$ cat config.mk
export PLATFORM = asap7
export DESIGN_NAME = ghost_array_unit
export DESIGN_NICKNAME = d
export VERILOG_FILES = /design/src/rtl/ghost_pkg.sv /design/src/rtl/ghost_mover.sv /design/src/rtl/ghost_array_unit.sv
export SDC_FILE = /design/constraint.sdc
export NUM_CORES = 1
export LEC_CHECK = 0
export BUFFER_PORTS_ARGS = -buffer_cell BUFx4_ASAP7_75t_R
export CAP_MARGIN = 20
export CORE_ASPECT_RATIO = 1.75
export CORE_MARGIN = 2
export CORE_UTILIZATION = 40
export CORNER = BC
export CTS_CLUSTER_SIZE = 20
export DETAILED_ROUTE_END_ITERATION = 8
export PLACE_DENSITY = 0.6
export SETUP_SLACK_MARGIN = 30.0
export SYNTH_ARGS = -nofsm -noshare
export SYNTH_HDL_FRONTEND = slang
export SYNTH_HIERARCHICAL = 1
export SYNTH_MINIMUM_KEEP_SIZE = 0
export SYNTH_SLANG_ARGS = --single-unit
export TNS_END_PERCENT = 100
$ cat constraint.sdc
# times in ps, capacitances in fF
create_clock -name clk -period 1220 [get_ports clk]
set_input_delay 305 -clock clk [delete_from_list [all_inputs] [get_ports clk]]
set_output_delay 305 -clock clk [all_outputs]
set_load 1 [all_outputs]
$ cat src/rtl/ghost_pkg.sv
// rtl/ghost_pkg.sv - shared types and constants for the ghost array
package ghost_pkg;

    typedef enum logic [1:0] {
        G_ACTIVE = 2'd0,
        G_HIT    = 2'd1,
        G_DEAD   = 2'd2
    } ghost_state_t;

    localparam logic DIR_RIGHT = 1'b1;
    localparam logic DIR_LEFT  = 1'b0;

    // 12-bit {R,G,B}: red, pink, cyan, orange
    localparam logic [11:0] GHOST_PALETTE [4] = '{12'hF00, 12'hFBF, 12'h0FF, 12'hFB0};

    function automatic logic [11:0] ghost_colour(input int idx);
        logic [1:0] slot;
        slot = idx[1:0];
        return GHOST_PALETTE[slot];
    endfunction

endpackage

$ cat src/rtl/ghost_mover.sv
// rtl/ghost_mover.sv - one ghost: horizontal mover plus hit/dead/respawn life-cycle
module ghost_mover
    import ghost_pkg::*;
#(
    parameter int unsigned SCREEN_W       = 640,
    parameter int unsigned SPRITE_W       = 32,
    parameter int unsigned STEP           = 2,
    parameter int unsigned SPAWN_X        = 64,
    parameter int unsigned SPAWN_Y        = 48,
    parameter logic        SPAWN_DIR      = DIR_RIGHT,
    parameter int unsigned HIT_FRAMES     = 8,
    parameter int unsigned RESPAWN_FRAMES = 60
) (
    input  logic        clk,
    input  logic        reset,
    input  logic        frame_tick,
    input  logic        collision,
    output logic [31:0] x,
    output logic [31:0] y,
    output logic        visible,
    output logic        alive
);

    localparam logic [31:0] WALL_R     = 32'(SCREEN_W - SPRITE_W);
    localparam logic [31:0] STEP_V     = 32'(STEP);
    localparam logic [31:0] SPAWN_XV   = 32'(SPAWN_X);
    localparam logic [15:0] HIT_LOAD   = 16'(HIT_FRAMES - 1);
    localparam logic [15:0] RESP_LOAD  = 16'(RESPAWN_FRAMES - 1);

    ghost_state_t state, state_next;
    logic [31:0]  x_next;
    logic         dir, dir_next;
    logic         hit_latch, hit_latch_next;
    logic [15:0]  hit_cnt, hit_cnt_next;
    logic [15:0]  resp_cnt, resp_cnt_next;

    always_ff @(posedge clk) begin
        if (reset) begin
            state     <= G_ACTIVE;
            x         <= SPAWN_XV;
            dir       <= SPAWN_DIR;
            hit_latch <= 1'b0;
            hit_cnt   <= '0;
            resp_cnt  <= '0;
        end else begin
            state     <= state_next;
            x         <= x_next;
            dir       <= dir_next;
            hit_latch <= hit_latch_next;
            hit_cnt   <= hit_cnt_next;
            resp_cnt  <= resp_cnt_next;
        end
    end

    always_comb begin
        state_next     = state;
        x_next         = x;
        dir_next       = dir;
        hit_latch_next = hit_latch;
        hit_cnt_next   = hit_cnt;
        resp_cnt_next  = resp_cnt;

        case (state)
            G_ACTIVE: begin
                // A collision coincident with the tick still counts as a hit on that tick
                if (frame_tick) begin
                    if (hit_latch || collision) begin
                        state_next     = G_HIT;
                        hit_cnt_next   = HIT_LOAD;
                        hit_latch_next = 1'b0;
                    end else if (dir == DIR_RIGHT) begin
                        if (x + STEP_V >= WALL_R) begin
                            x_next   = WALL_R;
                            dir_next = DIR_LEFT;
                        end else begin
                            x_next = x + STEP_V;
                        end
                    end else begin
                        if (x <= STEP_V) begin
                            x_next   = '0;
                            dir_next = DIR_RIGHT;
                        end else begin
                            x_next = x - STEP_V;
                        end
                    end
                end else if (collision) begin
                    hit_latch_next = 1'b1;
                end
            end
            G_HIT: begin
                hit_latch_next = 1'b0;
                if (frame_tick) begin
                    if (hit_cnt == '0) begin
                        state_next    = G_DEAD;
                        resp_cnt_next = RESP_LOAD;
                    end else begin
                        hit_cnt_next = hit_cnt - 16'd1;
                    end
                end
            end
            G_DEAD: begin
                hit_latch_next = 1'b0;
                if (frame_tick) begin
                    if (resp_cnt == '0) begin
                        state_next = G_ACTIVE;
                        x_next     = SPAWN_XV;
                        dir_next   = SPAWN_DIR;
                    end else begin
                        resp_cnt_next = resp_cnt - 16'd1;
                    end
                end
            end
            default: begin
                state_next     = G_ACTIVE;
                x_next         = SPAWN_XV;
                dir_next       = SPAWN_DIR;
                hit_latch_next = 1'b0;
            end
        endcase
    end

    assign y       = 32'(SPAWN_Y);
    assign alive   = (state == G_ACTIVE);
    // Blink while hit: odd counts are dark, so the first HIT frame is invisible
    assign visible = (state == G_ACTIVE) || ((state == G_HIT) && !hit_cnt[0]);

endmodule

$ cat src/rtl/ghost_array_unit.sv
// rtl/ghost_array_unit.sv - NUM_GHOSTS movers merged into one registered RGB/Draw stream
module ghost_array_unit
    import ghost_pkg::*;
#(
    parameter int unsigned NUM_GHOSTS     = 4,
    parameter int unsigned SPRITE_W       = 32,
    parameter int unsigned SPRITE_H       = 32,
    parameter int unsigned SCREEN_W       = 640,
    parameter int unsigned STEP           = 2,
    parameter int unsigned X0             = 64,
    parameter int unsigned X_PITCH        = 128,
    parameter int unsigned Y0             = 48,
    parameter int unsigned ROW_PITCH      = 64,
    parameter int unsigned HIT_FRAMES     = 8,
    parameter int unsigned RESPAWN_FRAMES = 60
) (
    input  logic                  clk,
    input  logic                  reset,
    input  logic                  frame_tick,
    input  logic [NUM_GHOSTS-1:0] collision,
    input  logic [31:0]           pxl_x,
    input  logic [31:0]           pxl_y,
    output logic [3:0]            Red,
    output logic [3:0]            Green,
    output logic [3:0]            Blue,
    output logic                  Draw,
    output logic [NUM_GHOSTS-1:0] alive
);

    localparam logic [31:0] SPR_W = 32'(SPRITE_W);
    localparam logic [31:0] SPR_H = 32'(SPRITE_H);

    logic [31:0]           gx [NUM_GHOSTS];
    logic [31:0]           gy [NUM_GHOSTS];
    logic [NUM_GHOSTS-1:0] vis;
    logic [NUM_GHOSTS-1:0] hit;

    generate
        for (genvar i = 0; i < int'(NUM_GHOSTS); i++) begin : g_ghost
            ghost_mover #(
                .SCREEN_W       (SCREEN_W),
                .SPRITE_W       (SPRITE_W),
                .STEP           (STEP),
                .SPAWN_X        (X0 + i * X_PITCH),
                .SPAWN_Y        (Y0 + i * ROW_PITCH),
                .SPAWN_DIR      ((i % 2 == 0) ? DIR_RIGHT : DIR_LEFT),
                .HIT_FRAMES     (HIT_FRAMES),
                .RESPAWN_FRAMES (RESPAWN_FRAMES)
            ) u_mover (
                .clk        (clk),
                .reset      (reset),
                .frame_tick (frame_tick),
                .collision  (collision[i]),
                .x          (gx[i]),
                .y          (gy[i]),
                .visible    (vis[i]),
                .alive      (alive[i])
            );

            assign hit[i] = vis[i]
                         && (pxl_x >= gx[i]) && (pxl_x < gx[i] + SPR_W)
                         && (pxl_y >= gy[i]) && (pxl_y < gy[i] + SPR_H);
        end
    endgenerate

    logic        win_draw;
    logic [11:0] win_rgb;

    // Scan from the top index down so the lowest-index hitting ghost is written last and wins
    always_comb begin
        win_draw = 1'b0;
        win_rgb  = '0;
        for (int i = int'(NUM_GHOSTS) - 1; i >= 0; i--) begin
            if (hit[i]) begin
                win_draw = 1'b1;
                win_rgb  = ghost_colour(i);
            end
        end
    end

    logic        draw_q;
    logic [11:0] rgb_q;

    always_ff @(posedge clk) begin
        if (reset) begin
            draw_q <= 1'b0;
            rgb_q  <= '0;
        end else begin
            draw_q <= win_draw;
            rgb_q  <= win_rgb;
        end
    end

    assign Draw  = draw_q;
    assign Red   = rgb_q[11:8];
    assign Green = rgb_q[7:4];
    assign Blue  = rgb_q[3:0];

endmodule

==> out/metrics.cfg, run 1 <==
[drt]
drc=0
wl_m2_um=4440
postRouteAntennaNets=0
drt_wl_total_um=13900
wl_m3_um=8200
m4_wirelength_um=872
dr.pass1.iters=4
vias_per_cell=8.53
avgRoutedWirePerCell_um=2.73
first_iter_violations=1208
vias=43300

[setup_path]
cp_slowest_stage_delay_ps=42
worst-setup-path-type=in2reg
crit_buf_inv=3
cp_slowest_cell=INVx1
r2r-end=rgb_q[10]
cp.depth=13
r2r_cells=13
path_cells=BUFx4 > INVx1 > AOI22x1 > INVx1 > OR4x1 > OR5x1 > AO21x1 > OA211x2 > OR5x1 > OR4x1 > AO221x2 > OA211x2 > NOR2x2
worst_setup_path_start_kind=input port
crit_path_start=pxl_x[29]
r2r_setup_slack_ps=712
crit_fanout=14
rr_startpoint=g_ghost[3].u_mover/x[6]
cp.arrival_ps=634
endpoint_kind=flip-flop
critPathCapture=rgb_q[10]
critPathRequiredTime_ps=1266
crit_family=compound AO/OA/AOI/OAI gates

[timing]
hold_viol=0
relSlewSlack=0.331
slew_viol_final=0
fin_hold_ws_ps=39.5
period_share=0.482
finalSetupViolCount=0
final.setup.tns_ps=0
max_freq_ghz=1.70
min_period_ps=588
fin_skew_ps=6.83
rsz0062_at_grt=no
worst-slew-pin-transition_ps=214

[place]
numPortBuffers=87
place_congestion=0.618
dp_hpwl_um=11100
place_inst=5056

[pwr]
power.total_mw=1.19
ir_worst_vdd_mv=1.35
leakagePower_nw=380
power_density_nw_per_um2=2200

[cts]
cts_resized=0
ctsHoldBuffers=0
clk_pin_slew_ps=13
clock_sinks=273
cts_made_buffers=17
htreeDepth=1
cts_tree=built
insertion_delay_ps=65
postCtsSetupRepairBufs=0
cts_root_buf=BUFx16f
clk_path_buf_depth=3

[die]
io_pins=88
die_h_um=52.9
initial_utilization=0.404
die_w_um=32.0
dieArea_sq_um=1690
rows=180
core_sq_um=1350

[cells_and_area]
diodes=0
regArea_sq_um=79.6
multi_input_area_sq_um=407
final_util=0.402
drive_gt1_frac=0.339
instances_no_fill=5076
nets=4695
syn2layout_area_growth_pct=-0.587
fillCellCount=6975

[yosys]
synth-seq-area-share=0.146
postSynthAreaPerCell_sq_um=0.112
synthCells=4894
ys.flop_type=DFFHQNx1
synth-seq-cells=273
yosysWarnings=36
async_flop_share=0
synth_cell_types=56
synth_area_sq_um=547

[grt]
grt_max_degree=49
grt_pass1_wl_um=20800
overflow=0
grt_use_total=0.0933
grt_pass1_vias=39000

[hold_path]
hp-start=g_ghost[1].u_mover/hit_cnt[15]
hp-class=reg2reg

[job]
cap_violations=0

[outcome]
status=completed

state kept, by name, summed over array words and instances, names as in the netlist:
name / count
Draw: 1
g_ghost.u_mover/hit_cnt: 64
g_ghost.u_mover/hit_latch: 4
rgb_q: 4
g_ghost.u_mover/x: 124
g_ghost.u_mover/state: 8
g_ghost.u_mover/resp_cnt: 64
g_ghost.u_mover/dir: 4
metrics by stage:
step | cell area (sq um) | setup slack, ps
finish | 544 | 632
global route | 544 | 627
CTS | 544 | 640
detailed placement | 536 | 572
global placement | 536 | 571
floorplan | 552 | 604
layer usage:
layer,GRT usage,part of all wire,vias to the layer above
M4,0.0148,0.063,194
M5,0.0173,0.025,0
M2,0.170,0.32,24500
M6,0,0,0
M1,-,-,16800
M3,0.239,0.59,1829
M7,0,0,-
cell usage after synthesis (9+ instances only):
master	n	area (sq um)
AO221x1	79	11.5
OA22x2	21	3.06
OAI21x1	107	12.5
DFFHQNx1	273	79.6
OR3x1	147	12.9
XOR2x2	63	10.1
AOI221x1	9	1.84
AOI22x1	35	5.10
OA211x2	170	19.8
AO32x1	70	8.16
BUFx2	457	33.3
NOR2x1	182	15.9
AND3x1	334	29.2
MAJx2	125	16.4
AND4x1	203	20.7
BUFx6f	24	3.50
AO21x1	308	26.9
NOR3x1	18	2.89
NAND3x1	27	4.33
OR5x1	38	4.43
OR2x2	82	7.17
AND2x2	297	26.0
OAI22x1	36	5.25
OR4x1	77	7.86
OA21x2	270	27.6
INVx1	471	20.6
AO31x2	9	2.10
NAND2x1	196	17.1
XNOR2x2	353	56.6
AOI21x1	132	15.4
AND5x1	82	9.56
AO22x1	60	7.87
BUFx3	21	1.84
AOI211x1	39	6.82
OA31x2	14	3.06
final cells by class:
cell class / instances / area share
Clock buffer: 20 / 0.0141
Timing Repair Buffer: 92 / 0.0176
Inverter: 475 / 0.0383
Tap cell: 451 / 0.0242
Multi-Input combinational cell: 3633 / 0.749
Sequential cell: 273 / 0.146
Tie cell: 132 / 0.0106
kinds of logic (layout without fill, tap and decap cells):
kind of cell             Yosys count  count (layout)  share of synthesized area
flip-flops                       273             273                      0.146
AO/OA/AOI/OAI                   1380            1380                      0.295
AND/OR/NAND/NOR                 1710            1710                      0.297
adder cells (fa/ha/maj)          125             125                     0.0300
XOR/XNOR                         418             418                      0.123
other                              8             132                   0.000640
buffers and inverters            980             587                      0.109
how the worst min path moves through the flow:
stage                                          end  slack (ps)  cells after the start
global placement    g_ghost[1].u_mover/hit_cnt[15]          39                      1
floorplan           g_ghost[1].u_mover/hit_cnt[15]          37                      1
finish              g_ghost[1].u_mover/hit_cnt[15]          39                      1
detailed placement  g_ghost[1].u_mover/hit_cnt[15]          39                      1
global route        g_ghost[1].u_mover/hit_cnt[15]          41                      1
CTS                 g_ghost[1].u_mover/hit_cnt[15]          40                      1
power by group:
part | internal [mW] | total (mW) | switching, mW
logic | 0.237 | 0.497 | 0.260
registers | 0.360 | 0.386 | 0.0260
clock network | 0.188 | 0.311 | 0.123
worst reg2reg max path, stage delays in order (launching register included):
cell and delay [ps]:
DFFHQNx1 71, INVx1 49, AND5x1 64, AND4x1 61
AND4x1 33, AND2x2 25, AND5x1 36, XNOR2x2 28
MAJx2 22, MAJx2 20, AO21x1 14, OR5x1 35
OA211x2 27, NOR2x2 7
cell usage in the layout, fill, tap and decap left out, types with 147 or more instances in the layout:
master | netlist | layout
NOR2x1 | 182 | 182
INVx1 | 471 | 471
AND4x1 | 203 | 203
AO21x1 | 308 | 308
AND2x2 | 297 | 297
OA21x2 | 270 | 270
XNOR2x2 | 353 | 353
OA211x2 | 170 | 170
AND3x1 | 334 | 334
NAND2x1 | 196 | 196
DFFHQNx1 | 273 | 273
OR3x1 | 147 | 147
No activity file was read; power rests on OpenSTA's default activity.
==> run 2: changes to the inputs <==
PLACE_DENSITY = 0.62   (was 0.6)
clock period = 540 ps   (was 1220 ps; I/O delays follow)
==> run 2 against run 1 <==
Compared with the run above:
- power is 130% higher
- final area is 0.24% higher
- core utilization is 0.095 points higher
- critical endpoint unchanged
- non-clock buffer count is 17 higher
- clock power is 130% higher
- via count is 0.41% lower
- sequential share of layout area hardly changed
- sequential cell count stayed put
==> out/metrics.cfg, run 2 (same netlist as run 1, synthesis figures left out) <==
[pwr]
leakagePower_nw=382
p_comb_frac=0.416
power.switching_uw=928
pwr-share-seq=0.321
internal_power_mw=1.78
ir_worst_vdd_mv=3.13
clock_power_share=0.263
power_density_nw_per_um2=4960
p_sw_frac=0.343

[grt]
grt_pass1_vias=38800
overflow=0
grt_max_degree=40
grt_pass1_wl_um=20700
grt_use_total=0.0930

[timing]
worst-slew-pin-transition_ps=188
finalSetupViolCount=0
min_period_ps=464
final.setup.tns_ps=0
fin_skew_ps=7.45
relSlewSlack=0.412
hold_viol=0
slew_viol_final=0
max_freq_ghz=2.15
period_share=0.860
fin_hold_ws_ps=40.0
rsz0062_at_grt=no

[place]
numPortBuffers=87
place_congestion=0.617
dp_hpwl_um=11000

[drt]
avgRoutedWirePerCell_um=2.71
postRouteAntennaNets=0
drc=0
vias=43100
vias_per_cell=8.47
dr.pass1.iters=4
first_iter_violations=1029
drt_wl_total_um=13800

[setup_path]
path_cells=INVx1 > AND5x2 > AND4x1 > AND3x1 > XNOR2x2 > AND2x2 > OR5x1 > OR4x1 > OA211x2 > OR4x1 > AO221x2 > OA211x2 > NOR2x2
cp_slowest_cell=AND4x1
endpoint_kind=flip-flop
crit_fanout=12
critPathRequiredTime_ps=589
cp_slowest_stage_delay_ps=55
r2r_cells=13
worst-setup-path-type=reg2reg
worst_setup_path_start_kind=flip-flop
r2r-end=rgb_q[10]
cp.arrival_ps=513
rr_startpoint=g_ghost[1].u_mover/x[6]
r2r_setup_slack_ps=76

[hold_path]
hold_end=g_ghost[1].u_mover/hit_cnt[15]
whs_path_depth=1
hp-start=g_ghost[1].u_mover/hit_cnt[15]
hp-class=reg2reg

[cts]
cts_made_buffers=17
cts_resized=0
insertion_delay_ps=64
ctsHoldBuffers=0
clk_pin_slew_ps=14
clk_path_buf_depth=3
htreeDepth=1
cts_tree=built
postCtsSetupRepairBufs=0
cts_root_buf=BUFx16f
clock_sinks=273

[cells_and_area]
syn2layout_area_growth_pct=-0.352
final_util=0.402
layout_commonest_cell=INVx1
final_cell_mix=INVx1, XNOR2x2, AND3x1, AO21x1, AND2x2
largest_registers=g_ghost.u_mover/x: 124 flops, g_ghost.u_mover/hit_cnt: 64 flops, g_ghost.u_mover/resp_cnt: 64 flops
largest_reg_flops=124
diodes=0
regArea_sq_um=79.6
drive_gt1_frac=0.341
nets=4712
fillCellCount=7036
multi_input_area_sq_um=407
top_register=g_ghost.u_mover/x

[die]
io_pins=88
initial_utilization=0.404
dieArea_sq_um=1690
die_w_um=32.0
die_h_um=52.9
core_sq_um=1350
rows=180

[outcome]
status=completed

[job]
cap_violations=0

## run 2: how the worst max path moves through the flow
stage                                  startpoint        end  slack [ps]
after CTS                 g_ghost[1].u_mover/x[6]  rgb_q[10]          74
final                     g_ghost[1].u_mover/x[6]  rgb_q[10]          76
after global placement                  pxl_x[16]  rgb_q[10]          72
after detailed placement                pxl_x[16]  rgb_q[10]          72
after floorplan                          pxl_y[8]  rgb_q[10]          94
after global routing      g_ghost[1].u_mover/x[6]  rgb_q[10]          66
## run 2: power by group through the flow
stage / Sequential (mW) / Combinational [mW] / Clock, mW
floorplan: 0.862 / 1.07 / 0
global placement: 0.893 / 1.11 / 0
detailed placement: 0.893 / 1.11 / 0
CTS: 0.869 / 1.11 / 0.722
global route: 0.870 / 1.17 / 0.744
finish: 0.869 / 1.12 / 0.711
## run 2: layer usage
| layer | part of all wire | vias up | wire length (um) | global-route usage |
|---|---|---|---|---|
| M1 | - | 16800 | - | - |
| M4 | 0.066 | 204 | 909 | 0.0165 |
| M6 | 0 | 2 | 0 | 0 |
| M2 | 0.32 | 24200 | 4420 | 0.168 |
| M5 | 0.032 | 2 | 442 | 0.0211 |
| M3 | 0.58 | 1894 | 8030 | 0.235 |
| M7 | 0.00072 | - | 10 | 0.000621 |
## run 2: worst max-delay path, delay by kind of cell (launching register included)
kind,cells,cell delay (ps)
AO/OA/AOI/OAI,3,85
XOR/XNOR,1,30
buffers and inverters,1,36
flip-flops,1,55
AND/OR/NAND/NOR,8,237
## run 2: per-stage QoR
step	area (sq um)	instances	total power, mW	setup WS, ps
final	545	5092	2.70	75.8
after global routing	545	5092	2.78	65.6
after CTS	545	5092	2.70	74.0
after detailed placement	537	5073	2.00	71.5
after global placement	537	5073	2.00	72.2
after floorplan	552	5018	1.93	94.3
## run 2: area by class of cell
type,instances,share of cell area
clock buffer,19,0.0140
inverter,475,0.0382
multi-input combinational,3633,0.747
sequential,273,0.146
tap,451,0.0241
tie,132,0.0106
timing repair buffer,109,0.0199
==> run 3: changes to the inputs <==
CORE_ASPECT_RATIO = unset   (was 1.75)
CORE_UTILIZATION = 58   (was 40)
PLACE_DENSITY = 0.83   (was 0.62)
TNS_END_PERCENT = unset   (was 100)
==> run 3 against run 2 <==
Compared with the run above:
- non-clock buffer count decreased by 7
- hold slack improved by 0.11 ps
- critical path depth unchanged
- global-route usage increased by 1.8 points
- largest cell class unchanged
- highest routed layer is now M6
==> out/metrics.cfg, run 3 (same netlist as run 1, synthesis figures left out) <==
[outcome]
status=completed

[place]
place_congestion=0.619
numPortBuffers=87
dp_hpwl_um=9080

[cts]
clk_pin_slew_ps=15
cts_root_buf=BUFx8
htreeDepth=1
postCtsSetupRepairBufs=0
clock_sinks=273
clk_path_buf_depth=3
ctsHoldBuffers=0
cts_made_buffers=18
cts_resized=0
cts_tree=built
insertion_delay_ps=72

[setup_path]
crit_family=simple AND/OR/NAND/NOR gates
cp_slowest_stage_delay_ps=58
cp.arrival_ps=533
worst_setup_path_start_kind=flip-flop
endpoint_kind=flip-flop
worst-setup-path-type=reg2reg
path_cells=INVx1 > AND5x2 > AND4x1 > AND3x1 > XNOR2x2 > AND2x2 > OR5x1 > OR4x1 > OA211x2 > OR4x1 > AO221x2 > OA211x2 > NOR2x2
critPathRequiredTime_ps=591
cp_slowest_cell=DFFHQNx1
crit_buf_inv=1
crit_fanout=12

[cells_and_area]
nets=4706
final_cell_mix=INVx1, XNOR2x2, AND3x1, AO21x1, AND2x2
largest_registers=g_ghost.u_mover/x: 124 flops, g_ghost.u_mover/hit_cnt: 64 flops, g_ghost.u_mover/resp_cnt: 64 flops
drive_gt1_frac=0.341
layout_commonest_cell=INVx1
fillCellCount=4868
syn2layout_area_growth_pct=-1.55
top_register=g_ghost.u_mover/x
diodes=0
largest_reg_flops=124
final_util=0.576

[grt]
m3_usage=0.224
grt_pass1_vias=37300
overflow=0
grt_max_degree=40
grt.busiest_layer=M2
grt_use_m2=0.274
grt_use_total=0.111
grt_pass1_wl_um=18400
use_m4=0.0283

[die]
die_w_um=34.7
die_h_um=34.7
io_pins=88
core_sq_um=934
rows=113
dieArea_sq_um=1200
initial_utilization=0.585

[drt]
vias=43700
drc=0
postRouteAntennaNets=0
first_iter_violations=1376
avgRoutedWirePerCell_um=2.39
vias_per_cell=8.88
dr.pass1.iters=6
drt_wl_total_um=11800

[timing]
min_period_ps=482
fin_skew_ps=10.4
period_share=0.893
worst-slew-pin-transition_ps=177
slew_viol_final=0
hold_viol=0
max_freq_ghz=2.07
final.setup.tns_ps=0
relSlewSlack=0.447
finalSetupViolCount=0
rsz0062_at_grt=no

[pwr]
power_density_nw_per_um2=4800
pwr-share-seq=0.336
ir_worst_vdd_mv=2.63
leakagePower_nw=379
internal_power_mw=1.67
p_sw_frac=0.355
p_comb_frac=0.430
power.switching_uw=917
clock_power_share=0.234

[hold_path]
hp-class=reg2reg

[job]
cap_violations=0

==> run 3: worst paths after layout <==
check                                      start                             end  slack, ps  depth (start not counted)
setup / recovery         g_ghost[1].u_mover/x[7]                       rgb_q[10]         58                         13
hold reg to reg   g_ghost[1].u_mover/hit_cnt[15]  g_ghost[1].u_mover/hit_cnt[15]         40                          1
hold / removal    g_ghost[1].u_mover/hit_cnt[15]  g_ghost[1].u_mover/hit_cnt[15]         40                          1
setup reg to reg         g_ghost[1].u_mover/x[7]                       rgb_q[10]         58                         13
==> run 3: per-stage QoR <==
stage | cell area, sq um | hold slack (ps) | total power, mW | worst slack (ps) | cells
after floorplan | 552 | 37.5 | 1.93 | 94.3 | 5018
after global placement | 532 | 38.8 | 1.98 | 77.2 | 4898
after detailed placement | 532 | 40.1 | 1.98 | 71.4 | 4898
after CTS | 538 | 40.4 | 2.57 | 63.5 | 4925
after global routing | 538 | 41.4 | 2.65 | 49.1 | 4925
final | 538 | 40.1 | 2.58 | 58.0 | 4925
==> run 3: layout make-up <==
type / instances / area [sq um] / area share
Sequential cell: 273 / 79.6 / 0.148
Multi-Input combinational cell: 3633 / 407 / 0.756
Inverter: 475 / 20.8 / 0.0387
Tap cell: 283 / 8.25 / 0.0153
Clock inverter: 2 / 0.496 / 0.000921
Tie cell: 132 / 5.77 / 0.0107
Clock buffer: 25 / 6.18 / 0.0115
Timing Repair Buffer: 102 / 10.2 / 0.0189
==> run 3: power by group through the flow <==
stage	Sequential [mW]	Combinational (mW)	Clock [mW]
floorplan	0.862	1.07	0
global placement	0.891	1.08	0
detailed placement	0.892	1.09	0
CTS	0.868	1.09	0.612
global route	0.870	1.15	0.633
finish	0.868	1.11	0.606
==> run 3: per-layer routing <==
metal	wire, um	vias to the layer above
M7	0	-
M6	2	0
M5	159	2
M4	1560	158
M3	5690	2994
M2	4360	23800
M1	-	16800
